## config.mk

```make
export PLATFORM = ihp-sg13g2
export DESIGN_NAME = ising_axi_host_seq
export DESIGN_NICKNAME = d
export VERILOG_FILES = /design/src/rtl/ising_axi_pkg.sv /design/src/rtl/ising_axi_read_port.sv /design/src/rtl/ising_axi_host_seq.sv
export SDC_FILE = /design/constraint.sdc
export NUM_CORES = 1
export LEC_CHECK = 0
export BUFFER_PORTS_ARGS = -buffer_cell sg13g2_buf_4
export CAP_MARGIN = 25
export CORE_MARGIN = 20
export CORE_UTILIZATION = 30
export CTS_CLUSTER_SIZE = 6
export DETAILED_ROUTE_END_ITERATION = 8
export MAX_ROUTING_LAYER = Metal4
export PLACE_DENSITY_LB_ADDON = 0.12
export SLEW_MARGIN = 10
export SYNTH_ARGS = -nofsm -noshare
export SYNTH_HDL_FRONTEND = slang
export SYNTH_SLANG_ARGS = --single-unit
```

## constraint.sdc

```tcl
create_clock -name clk -period 5.5 [get_ports clk]
set_clock_uncertainty 0.15 [all_clocks]
set_input_delay 0.825 -clock clk [delete_from_list [all_inputs] [get_ports clk]]
set_output_delay 0.825 -clock clk [all_outputs]
set_load 0.02 [all_outputs]
```

## src/rtl/ising_axi_pkg.sv

```systemverilog
// Shared register map and sequencer state encoding for the ising_axi host side.
// Address helpers keep the weight/phase address arithmetic in one place.
package ising_axi_pkg;

    localparam logic [31:0] START_ADDR       = 32'h0000_0000;
    localparam logic [31:0] CTR_CUTOFF_ADDR  = 32'h0000_0004;
    localparam logic [31:0] CTR_MAX_ADDR     = 32'h0000_0008;
    localparam logic [31:0] PHASE_ADDR_BASE  = 32'h0000_1000;
    localparam logic [31:0] WEIGHT_ADDR_BASE = 32'h0010_0000;
    localparam int          WEIGHT_ROW_SHIFT = 2;
    localparam int          WEIGHT_COL_SHIFT = 13;

    typedef enum logic [3:0] {
        ST_IDLE,
        ST_CFG_CUT,
        ST_CFG_MAX,
        ST_WGT,
        ST_START,
        ST_RUN,
        ST_STOP,
        ST_RD_ADDR,
        ST_RD_WAIT,
        ST_EMIT,
        ST_STOP_ABORT,
        ST_DONE
    } host_state_e;

    function automatic logic [31:0] weight_addr(input logic [31:0] i, input logic [31:0] j);
        return WEIGHT_ADDR_BASE + (i << WEIGHT_ROW_SHIFT) + (j << WEIGHT_COL_SHIFT);
    endfunction

    function automatic logic [31:0] phase_addr(input logic [31:0] k);
        return PHASE_ADDR_BASE + (k << 2);
    endfunction

endpackage

```

## src/rtl/ising_axi_read_port.sv

```systemverilog
// Single outstanding register read: drives the address, waits out the fixed
// read latency, captures rdata and holds it until the consumer takes it.
module ising_axi_read_port #(
    parameter int READ_LATENCY = 1
) (
    input  logic        clk,
    input  logic        rst,
    input  logic        flush,
    input  logic        req,
    input  logic [31:0] req_addr,
    output logic [31:0] raddr,
    input  logic [31:0] rdata,
    output logic        valid,
    input  logic        ready,
    output logic [31:0] data
);

    logic        waiting_reg;
    logic [2:0]  cnt_reg;
    logic [31:0] raddr_reg;
    logic [31:0] data_reg;
    logic        valid_reg;

    // Capture one clock after the latency window closes so rdata is settled.
    always_ff @(posedge clk or posedge rst) begin
        if (rst) begin
            waiting_reg <= 1'b0;
            cnt_reg     <= 3'd0;
            raddr_reg   <= 32'd0;
            data_reg    <= 32'd0;
            valid_reg   <= 1'b0;
        end else if (flush) begin
            waiting_reg <= 1'b0;
            cnt_reg     <= 3'd0;
            valid_reg   <= 1'b0;
        end else if (req) begin
            raddr_reg   <= req_addr;
            waiting_reg <= 1'b1;
            cnt_reg     <= 3'd0;
            valid_reg   <= 1'b0;
        end else if (waiting_reg) begin
            if (cnt_reg == 3'(READ_LATENCY)) begin
                data_reg    <= rdata;
                valid_reg   <= 1'b1;
                waiting_reg <= 1'b0;
            end else begin
                cnt_reg <= cnt_reg + 3'd1;
            end
        end else if (valid_reg && ready) begin
            valid_reg <= 1'b0;
        end
    end

    assign raddr = raddr_reg;
    assign valid = valid_reg;
    assign data  = data_reg;

endmodule

```

## src/rtl/ising_axi_host_seq.sv

```systemverilog
// Hardware job sequencer for the ising_axi register port: configures counters,
// loads weights, runs for a set number of clocks, then streams back all phases.
module ising_axi_host_seq
    import ising_axi_pkg::*;
#(
    parameter int N            = 8,
    parameter int NUM_WEIGHTS  = 3,
    parameter int READ_LATENCY = 1,
    parameter int IDX_W        = $clog2(N)
) (
    input  logic                   clk,
    input  logic                   rst,
    input  logic                   cmd_valid,
    output logic                   cmd_ready,
    input  logic [31:0]            cmd_cutoff,
    input  logic [31:0]            cmd_max,
    input  logic [31:0]            cmd_run_cycles,
    input  logic                   cmd_abort,
    input  logic                   w_valid,
    output logic                   w_ready,
    input  logic [IDX_W-1:0]       w_i,
    input  logic [IDX_W-1:0]       w_j,
    input  logic [NUM_WEIGHTS-1:0] w_val,
    input  logic                   w_last,
    output logic                   bus_wvalid,
    output logic [31:0]            bus_waddr,
    output logic [31:0]            bus_wdata,
    output logic [31:0]            bus_raddr,
    input  logic [31:0]            bus_rdata,
    output logic                   res_valid,
    input  logic                   res_ready,
    output logic [IDX_W-1:0]       res_idx,
    output logic [31:0]            res_phase,
    output logic                   busy,
    output logic                   done,
    output logic                   err
);

    host_state_e      state_reg;
    logic [31:0]      cutoff_reg;
    logic [31:0]      max_reg;
    logic [31:0]      run_cycles_reg;
    logic [31:0]      run_cnt_reg;
    logic [IDX_W-1:0] k_reg;
    logic             err_reg;
    logic             bus_wvalid_reg;
    logic [31:0]      bus_waddr_reg;
    logic [31:0]      bus_wdata_reg;

    logic             abort_live;
    logic             rd_req;
    logic             rd_valid;

    assign abort_live = cmd_abort && (state_reg >= ST_CFG_CUT) && (state_reg <= ST_EMIT);
    assign rd_req     = (state_reg == ST_RD_ADDR) && !cmd_abort;

    ising_axi_read_port #(
        .READ_LATENCY(READ_LATENCY)
    ) u_read_port (
        .clk      (clk),
        .rst      (rst),
        .flush    (abort_live),
        .req      (rd_req),
        .req_addr (phase_addr(32'(k_reg))),
        .raddr    (bus_raddr),
        .rdata    (bus_rdata),
        .valid    (rd_valid),
        .ready    (res_ready),
        .data     (res_phase)
    );

    always_ff @(posedge clk or posedge rst) begin
        if (rst) begin
            state_reg      <= ST_IDLE;
            cutoff_reg     <= 32'd0;
            max_reg        <= 32'd0;
            run_cycles_reg <= 32'd0;
            run_cnt_reg    <= 32'd0;
            k_reg          <= '0;
            err_reg        <= 1'b0;
            bus_wvalid_reg <= 1'b0;
            bus_waddr_reg  <= 32'd0;
            bus_wdata_reg  <= 32'd0;
        end else begin
            bus_wvalid_reg <= 1'b0;
            case (state_reg)
                ST_IDLE: if (cmd_valid) begin
                    cutoff_reg     <= cmd_cutoff;
                    max_reg        <= cmd_max;
                    run_cycles_reg <= cmd_run_cycles;
                    err_reg        <= 1'b0;
                    state_reg      <= ST_CFG_CUT;
                end
                ST_CFG_CUT: if (cmd_abort) state_reg <= ST_DONE;
                else begin
                    bus_wvalid_reg <= 1'b1;
                    bus_waddr_reg  <= CTR_CUTOFF_ADDR;
                    bus_wdata_reg  <= cutoff_reg;
                    state_reg      <= ST_CFG_MAX;
                end
                ST_CFG_MAX: if (cmd_abort) state_reg <= ST_DONE;
                else begin
                    bus_wvalid_reg <= 1'b1;
                    bus_waddr_reg  <= CTR_MAX_ADDR;
                    bus_wdata_reg  <= max_reg;
                    state_reg      <= ST_WGT;
                end
                ST_WGT: if (cmd_abort) state_reg <= ST_DONE;
                else if (w_valid) begin
                    // Only the upper triangle is stored; anything else is dropped and flagged.
                    if (w_i < w_j) begin
                        bus_wvalid_reg <= 1'b1;
                        bus_waddr_reg  <= weight_addr(32'(w_i), 32'(w_j));
                        bus_wdata_reg  <= {{(32-NUM_WEIGHTS){1'b0}}, w_val};
                    end else begin
                        err_reg <= 1'b1;
                    end
                    if (w_last) state_reg <= ST_START;
                end
                ST_START: begin
                    bus_wvalid_reg <= 1'b1;
                    bus_waddr_reg  <= START_ADDR;
                    bus_wdata_reg  <= 32'd1;
                    run_cnt_reg    <= (run_cycles_reg == 32'd0) ? 32'd1 : run_cycles_reg;
                    state_reg      <= cmd_abort ? ST_STOP_ABORT : ST_RUN;
                end
                // START<-0 is issued on the last RUN clock so it lands exactly
                // run_cycles clocks after START<-1 on the bus.
                ST_RUN: if (cmd_abort) state_reg <= ST_STOP_ABORT;
                else begin
                    run_cnt_reg <= run_cnt_reg - 32'd1;
                    if (run_cnt_reg == 32'd1) begin
                        bus_wvalid_reg <= 1'b1;
                        bus_waddr_reg  <= START_ADDR;
                        bus_wdata_reg  <= 32'd0;
                        state_reg      <= ST_STOP;
                    end
                end
                ST_STOP: if (cmd_abort) state_reg <= ST_DONE;
                else begin
                    k_reg     <= '0;
                    state_reg <= ST_RD_ADDR;
                end
                ST_RD_ADDR: state_reg <= cmd_abort ? ST_DONE : ST_RD_WAIT;
                ST_RD_WAIT, ST_EMIT: if (cmd_abort) state_reg <= ST_DONE;
                else if (rd_valid && res_ready) begin
                    if (k_reg == IDX_W'(N-1)) state_reg <= ST_DONE;
                    else begin
                        k_reg     <= k_reg + 1'b1;
                        state_reg <= ST_RD_ADDR;
                    end
                end else if (rd_valid) begin
                    state_reg <= ST_EMIT;
                end
                ST_STOP_ABORT: begin
                    bus_wvalid_reg <= 1'b1;
                    bus_waddr_reg  <= START_ADDR;
                    bus_wdata_reg  <= 32'd0;
                    state_reg      <= ST_DONE;
                end
                ST_DONE: state_reg <= ST_IDLE;
                default: state_reg <= ST_IDLE;
            endcase
        end
    end

    assign cmd_ready  = (state_reg == ST_IDLE);
    assign busy       = (state_reg != ST_IDLE);
    assign done       = (state_reg == ST_DONE);
    assign w_ready    = (state_reg == ST_WGT) && !cmd_abort;
    assign err        = err_reg;
    assign res_valid  = rd_valid;
    assign res_idx    = k_reg;
    assign bus_wvalid = bus_wvalid_reg;
    assign bus_waddr  = bus_waddr_reg;
    assign bus_wdata  = bus_wdata_reg;

endmodule

```

==> results of run 1 <==
-- cell type report --
| type | instances | share of cell area |
|---|---|---|
| Inverter | 55 | 0.0125 |
| Multi-Input combinational cell | 525 | 0.272 |
| Tie cell | 53 | 0.0161 |
| Sequential cell | 217 | 0.445 |
| Clock inverter | 2 | 0.000684 |
| Clock buffer | 49 | 0.0849 |
| Timing Repair Buffer | 325 | 0.168 |
-- cell usage in the layout (no fill, tap or decap), drive strengths merged, types with 20 or more instances in the layout --
| cell | netlist | routed |
|---|---|---|
| nor3 | 20 | 20 |
| o21ai | 62 | 62 |
| tielo | 1 | 53 |
| dfrbpq | 217 | 217 |
| nand2 | 43 | 43 |
| buf | 108 | 374 |
| inv | 55 | 57 |
| a21oi | 33 | 33 |
| mux2 | 174 | 174 |
| a22oi | 52 | 52 |
| nor2 | 42 | 42 |
-- metal layers --
metal   wire, um  up-vias  global-route usage
Metal3     20800       70               0.118
Metal5         0        -                   -
Metal2     21500     3376               0.155
Metal1         -     3890                   -
Metal4       717        0                   0
-- worst max-delay path by stage --
stage	from	to	slack [ps]	depth (start not counted)
after floorplan	rst	bus_waddr[13]	640	1
after detailed placement	w_j[0]	bus_wdata[29]	2350	10
final	run_cnt_reg[8]	bus_wdata[28]	2670	8
after global placement	w_j[0]	bus_wdata[24]	2360	10
after CTS	run_cnt_reg[8]	bus_wdata[28]	2590	8
after global routing	run_cnt_reg[9]	bus_wdata[22]	2430	8
-- power by group through the flow --
stage | Clock (W) | Combinational [W] | Sequential (W)
floorplan | 0 | 0.00101 | 0.00350
global placement | 0 | 0.00164 | 0.00348
detailed placement | 0 | 0.00165 | 0.00347
CTS | 0.00173 | 0.00164 | 0.00346
global route | 0.00179 | 0.00178 | 0.00352
finish | 0.00171 | 0.00162 | 0.00344
-- stage by stage --
step	area, um^2	cells
floorplan	18800	958
global route	23900	1226
CTS	23900	1226
finish	23900	1226
detailed placement	21800	1175
global placement	21800	1175
-- kinds of logic (layout without fill, tap and decap cells) --
logic type / Yosys count / in the layout / synth area share
buf+inv: 163 / 431 / 0.0698
simple gates: 194 / 194 / 0.0963
flops: 217 / 217 / 0.577
other cells: 1 / 53 / 0.000394
mux: 174 / 174 / 0.171
compound gates: 155 / 155 / 0.0832
xor+xnor: 2 / 2 / 0.00158
-- critical path, cell delays in order (launching register included) --
cell and delay [ps]:
dfrbpq_1 210, nor4_2 240, nand4_1 290, or4_1 310, a221oi_1 590, buf_1 290, buf_1 190, buf_1 240
mux2_1 210
==> flow_summary.toml, run 1 <==
[run_status]
outcome = "finished clean"

[cts]
clock_latency_ps = 300
cts.sinks = 217
cts_setup_buffers = 0
htreeDepth = 3
root_buffer = "buf_8"
cts_tree = "done"
cts_buffers = 46
cts_resized = 0
postCtsHoldBufs = 0
clock_path_buffers = 3
path_clk_slew_ps = 20

[timing]
layout_setup_ws_ps = 2670
post-route-period-util = 0.514
fmax_ghz = 0.354
setup_tns_ps = 0
setup_viol = 0
rsz0062_at_grt = "false"
worst_pin_slew_ps = 684
relSlewSlack = 0.727
drv_slew = 0
final_hold_viol_count = 0
holdWs_ps = 140
drv_fanout = 0
period_needed_ps = 2830

[floorplan]
die_h_um = 288
taps = 0
core-area_um2 = 59800
dieArea_um2 = 82800
start_util = 0.308
num_io_pins = 282
placementRows = 64
die_w_um = 288

[cells_and_area]
nets = 1367
drive_above_1_share = 0.235
diodes = 0
multi_input_area_um2 = 6490
seq_area_um2 = 10600
layout-area-overhead-vs-synth_pct = 29.6
fin_util = 0.399
n_fill_cell = 3630

[global_routing]
antenna_found_initial = 0
grtUsageTotal = 0.0932
grt_start_max_net_pins = 9
grt_pass1_vias = 8277
grt_pass1_wl_mm = 63.0
overflow = 0

[setup_path]
cp-end-kind = "flop"
worstPathMaxFanout = 8
critical_path_required_ps = 5530
reg2reg_from = "run_cnt_reg[8]"
start_kind = "flop"
ff2ff_setup_slack_ps = 2670
r2r_end = "bus_wdata[28]"
path_class = "flop to flop"
ff2ff_path_depth = 8
arrival_ps = 2860

[routing]
first_pass_iters = 4
drcViolationCount = 0
ant_nets = 0
drt_wl_total_mm = 43.0
via_count = 7336
drt_iter0_markers = 265
routedWlPerCell_um = 35.1
post_drt_via_cell_ratio = 5.98

[synth]
synth_flop_cell = "dfrbpq_1"
synth_commonest_cells = "dfrbpq_1, mux2_1, buf_1, o21ai_1, inv_1"
postSynthCellCount = 906
seq_area_frac_synth = 0.577
yosysMostFrequentCell = "dfrbpq_1"
syn_area_um2 = 18400
synth_seq_cells = 217
yosysWarnings = 1
yosys.area.top_type_share = 0.577
synth_area_per_cell_um2 = 20.3
synth.area.top_cells = "dfrbpq_1, mux2_1, buf_1"
synthDistinctLibCells = 32
synth_top_area_cell = "dfrbpq_1"

[placed_design]
gp_congestion = 0.693
dp_hpwl_mm = 34.5
port_buffers = 228
pre_cts_slack_ps = 2350

[power_and_ir_drop]
power_w = 0.00677
swShare = 0.237
vdd_drop_max_v = 0.00409
clkPwrFrac = 0.252
pwr-share-seq = 0.508
power.internal_w = 0.00517
power_density_nw_per_um2 = 284
p_comb_frac = 0.240
p_sw_w = 0.00160
p_leak_nw = 2430

[worst_hold_path]
min_path_type = "flop to flop"
holdPathStages = 2
holdPathEnd = "run_cnt_reg[25]"
min_from = "run_cnt_reg[25]"

[run]
max-cap-violations = 0
No activity file was read; power rests on OpenSTA's default activity.
==> run 2: changes to the inputs <==
==> constraint.sdc (replaced) <==
create_clock -name clk -period 2.6 [get_ports clk]
set_clock_uncertainty 0.15 [all_clocks]
set_input_delay 0.39 -clock clk [delete_from_list [all_inputs] [get_ports clk]]
set_output_delay 0.39 -clock clk [all_outputs]
set_load 0.02 [all_outputs]
==> run 2 against run 1 <==
Combinational power rose by 120%. Cell count increased by 1.2%. Sequential power increased by 110%. Clock power grew 110%. Highest routed layer unchanged. Flip-flop and latch count unchanged. Maximum frequency is 28% higher. Non-clock buffer count increased by 15. Setup slack lost 2300 ps. Wire length shrank 1.3%. Global-route usage shrank 0.17 points. Register-to-register slack worse by 2300 ps.
==> flow_summary.toml, run 2 (synthesis results as in run 1) <==
[setup_path]
start_kind = "flop"
cp-end-kind = "flop"
critical_path_required_ps = 2630
arrival_ps = 2230
path_class = "flop to flop"
worstPathMaxFanout = 8

[floorplan]
taps = 0
start_util = 0.308
die_w_um = 288
dieArea_um2 = 82800
core-area_um2 = 59800
num_io_pins = 282
placementRows = 64
die_h_um = 288

[timing]
relSlewSlack = 0.773
holdWs_ps = 119
final_hold_viol_count = 0
drv_slew = 0
layout_setup_ws_ps = 400
rsz0062_at_grt = "false"
worst_pin_slew_ps = 568
drv_fanout = 0
setup_tns_ps = 0
post-route-period-util = 0.846
fmax_ghz = 0.455
setup_viol = 0
period_needed_ps = 2200

[routing]
post_drt_via_cell_ratio = 5.86
first_pass_iters = 4
drt_wl_total_mm = 42.4
via_count = 7270
routedWlPerCell_um = 34.2
wl_metal2_mm = 21.6
ant_nets = 0
metal3WireLength_mm = 20.3
wl_metal4_um = 468
drcViolationCount = 0
drt_iter0_markers = 254
routed.top_layer = "Metal4"

[power_and_ir_drop]
p_leak_nw = 2410
vdd_drop_max_v = 0.0155
power_density_nw_per_um2 = 596

[global_routing]
grtUsageTotal = 0.0915
grt_pass1_wl_mm = 62.0
overflow = 0
grt_start_max_net_pins = 9
grt_pass1_vias = 8291
antenna_found_initial = 0

[cells_and_area]
n_fill_cell = 3635
layout_common_cells = "buf_4, dfrbpq_1, mux2_1, buf_1, o21ai_1"
seq_area_um2 = 10600
post-route-cell-area_um2 = 24100
layout-area-overhead-vs-synth_pct = 31.0
multi_input_area_um2 = 6490
nets = 1382
final_common_cell = "buf_4"
drive_above_1_share = 0.255
diodes = 0

[cts]
cts_setup_buffers = 0
clock_latency_ps = 310
clock_path_buffers = 3
cts_resized = 0
cts_tree = "done"
cts.sinks = 217
postCtsHoldBufs = 0
htreeDepth = 3
cts_buffers = 46
root_buffer = "buf_8"
path_clk_slew_ps = 20

[placed_design]
gp_congestion = 0.684
pre_cts_slack_ps = 361
placed_area_um2 = 22100
dp_hpwl_mm = 34.0
port_buffers = 228

[worst_hold_path]
min_path_type = "input port to flop"

[run]
max-cap-violations = 0

[run_status]
outcome = "finished clean"
-- run 2: changes by cell type in the layout (fill, tap and decap cells not counted), sizes merged --
cell and delta:
buf +15
-- run 2: metal layers --
metal | global-route usage | vias up
Metal2 | 0.152 | 3298
Metal3 | 0.117 | 58
Metal5 | - | -
Metal1 | - | 3914
Metal4 | 0 | 0
-- run 2: cell type report --
class | instances | area share
tie cells | 53 | 0.0159
repair buffers | 340 | 0.177
inverters | 55 | 0.0126
clock buffers | 49 | 0.0840
clock inverters | 2 | 0.000677
multi-input cells | 525 | 0.269
flip-flops and latches | 217 | 0.441
-- run 2: path summary, 6_finish.rpt --
| check | startpoint | end | slack, ps | cells past startpoint |
|---|---|---|---|---|
| max | run_cnt_reg[8] | bus_wdata[14] | 400 | 7 |
| min | w_valid | err | 120 | 3 |
| max reg2reg | run_cnt_reg[8] | bus_wdata[14] | 400 | 7 |
| min reg2reg | run_cnt_reg[25] | run_cnt_reg[25] | 130 | 2 |
| max in group asynchronous | rst | u_read_port.data[29] | 1420 | 5 |
| min in group asynchronous | rst | max_reg[30] | 180 | 2 |
-- run 2: worst max-delay path, cell delays in order, from the launching register on --
cell and delay [ps]:
dfrbpq_1 210, nor4_2 210, nand4_1 300, or4_1 290, a221oi_1 200, buf_1 230
buf_1 270, mux2_1 210
-- run 2: metrics by stage --
stage	total power, W	util	instances
after detailed placement	0.0109	0.369	1190
final	0.0144	0.403	1241
after floorplan	0.00948	-	958
after global placement	0.0109	0.369	1190
after CTS	0.0145	0.403	1241
after global routing	0.0151	0.403	1241
-- run 2: power by group --
group | switching (W) | internal, W
clock | 0.00113 | 0.00248
sequential | 0.000664 | 0.00661
combinational | 0.00159 | 0.00191
==> run 3: changes to the inputs <==
==> constraint.sdc (replaced) <==
create_clock -name clk -period 1.82 [get_ports clk]
set_clock_uncertainty 0.15 [all_clocks]
set_input_delay 0.273 -clock clk [delete_from_list [all_inputs] [get_ports clk]]
set_output_delay 0.273 -clock clk [all_outputs]
set_load 0.02 [all_outputs]
==> run 3 against run 2 <==
Design area rose by 11%. Sequential share of layout area fell by 4.5 points. Combinational power rose by 61%. First-iteration DRC count rose by 5.5%. Critical path type is now input port to flop. Critical endpoint is now state_reg[0]. Largest cell class unchanged.
==> flow_summary.toml, run 3 (synthesis results as in run 1) <==
[run_status]
outcome = "finished clean"

[setup_path]
ff2ff_setup_slack_ps = 100
path_class = "input port to flop"
max_stage_delay_ps = 380
arrival_ps = 1750
start_kind = "input port"
worstPathMaxFanout = 4
crit_slowest_cell = "dlygate4sd3_1"
cp-end-kind = "flop"
cp_num_buf_inv = 2
worstPathCellList = "dlygate4sd3_1 > buf_4 > and2_1 > nor4_1 > nor2_1 > a221oi_1 > or3_1 > and4_1"
critical_path_required_ps = 1850
crit_family = "simple AND/OR/NAND/NOR gates"

[timing]
relSlewSlack = 0.826
rsz0062_at_grt = "true"
setup_viol = 0
final_hold_viol_count = 0
worst_pin_slew_ps = 435
layout_setup_ws_ps = 92.9
period_needed_ps = 1730
fmax_ghz = 0.579
drv_fanout = 0
drv_slew = 0
post-route-period-util = 0.949

[cts]
cts.sinks = 217
cts_buffers = 46
path_clk_slew_ps = 20
root_buffer = "buf_8"
clock_path_buffers = 3
clock_latency_ps = 300
htreeDepth = 3
cts_tree = "done"

[cells_and_area]
layout_common_cells = "buf_4, dfrbpq_1, mux2_1, dlygate4sd3_1, buf_1"
n_fill_cell = 3401
layout-area-overhead-vs-synth_pct = 45.9
final_common_cell = "buf_4"
diodes = 0
nets = 1559
drive_above_1_share = 0.240
fin_util = 0.449

[placed_design]
gp_congestion = 0.685
dp_hpwl_mm = 34.8
pre_cts_slack_ps = -81.9
port_buffers = 228

[routing]
routedWlPerCell_um = 31.2
drt_iter0_markers = 268
via_count = 7822
drcViolationCount = 0
drt_wl_total_mm = 44.3
ant_nets = 0
post_drt_via_cell_ratio = 5.52
first_pass_iters = 5

[global_routing]
grt_start_max_net_pins = 9
antenna_found_initial = 0
overflow = 0
grt_pass1_wl_mm = 65.3
grt_pass1_vias = 8927
grtUsageTotal = 0.0953

[floorplan]
core-area_um2 = 59800
placementRows = 64
die_w_um = 288
taps = 0
start_util = 0.308
die_h_um = 288
num_io_pins = 282
dieArea_um2 = 82800

[run]
max-cap-violations = 0

[worst_hold_path]
min_path_type = "input port to flop"

[power_and_ir_drop]
vdd_drop_max_v = 0.0121
power_density_nw_per_um2 = 788
p_leak_nw = 2310
==> run 3: worst paths after layout <==
| kind | start | endpoint | depth (start not counted) |
|---|---|---|---|
| max | w_valid | state_reg[0] | 8 |
| min | cmd_max[0] | max_reg[0] | 2 |
| max in group asynchronous | rst | u_read_port.data[4] | 4 |
| min reg2reg | err | err | 2 |
| max reg2reg | run_cnt_reg[29] | bus_waddr[20] | 8 |
| min in group asynchronous | rst | cutoff_reg[0] | 2 |
==> run 3: power breakdown <==
group          internal (W)  switching [W]  total, W
Combinational       0.00320        0.00241   0.00561
Sequential          0.00945       0.000970    0.0104
Clock               0.00354        0.00161   0.00515
Total                0.0162        0.00498    0.0212
==> run 3: stage by stage <==
step                      power [W]  instances  area (um^2)  hold slack, ps  setup TNS [ps]
after global routing         0.0222       1418        26900            7.56            -462
after floorplan              0.0135        958        18800             113               0
after CTS                    0.0212       1408        26700           0.236               0
final                        0.0212       1418        26900            34.8               0
after detailed placement     0.0158       1230        22600             140           -1600
after global placement       0.0158       1230        22600             133           -1060
==> run 3: metal layers <==
layer   wire length (um)  track usage  share of wire  up-vias
Metal5                 0            -              0        -
Metal1                 -            -              -     4283
Metal4               235            0         0.0053        0
Metal2             23400        0.162           0.53     3496
Metal3             20700        0.118           0.47       43
==> run 3: area by class of cell <==
cell class                      instances  area (um^2)  area share
Multi-Input combinational cell        525         6500       0.242
Clock inverter                          2         16.3    0.000608
Clock buffer                           49         2030      0.0754
Sequential cell                       217        10600       0.396
Tie cell                               53          385      0.0143
Inverter                               55          305      0.0113
Timing Repair Buffer                  517         7010       0.261
==> run 3: what timing repair did <==
| item | 4_1_cts | 5_1_grt |
|---|---|---|
| endpoints found under the setup margin | 32 | 71 |
| gates resized for setup | 1 | 12 |
| setup buffers | 1 | 8 |
| hold endpoints to repair | 126 | 2 |
| hold buffers | 126 | 2 |
| pin swaps | 1 | 5 |
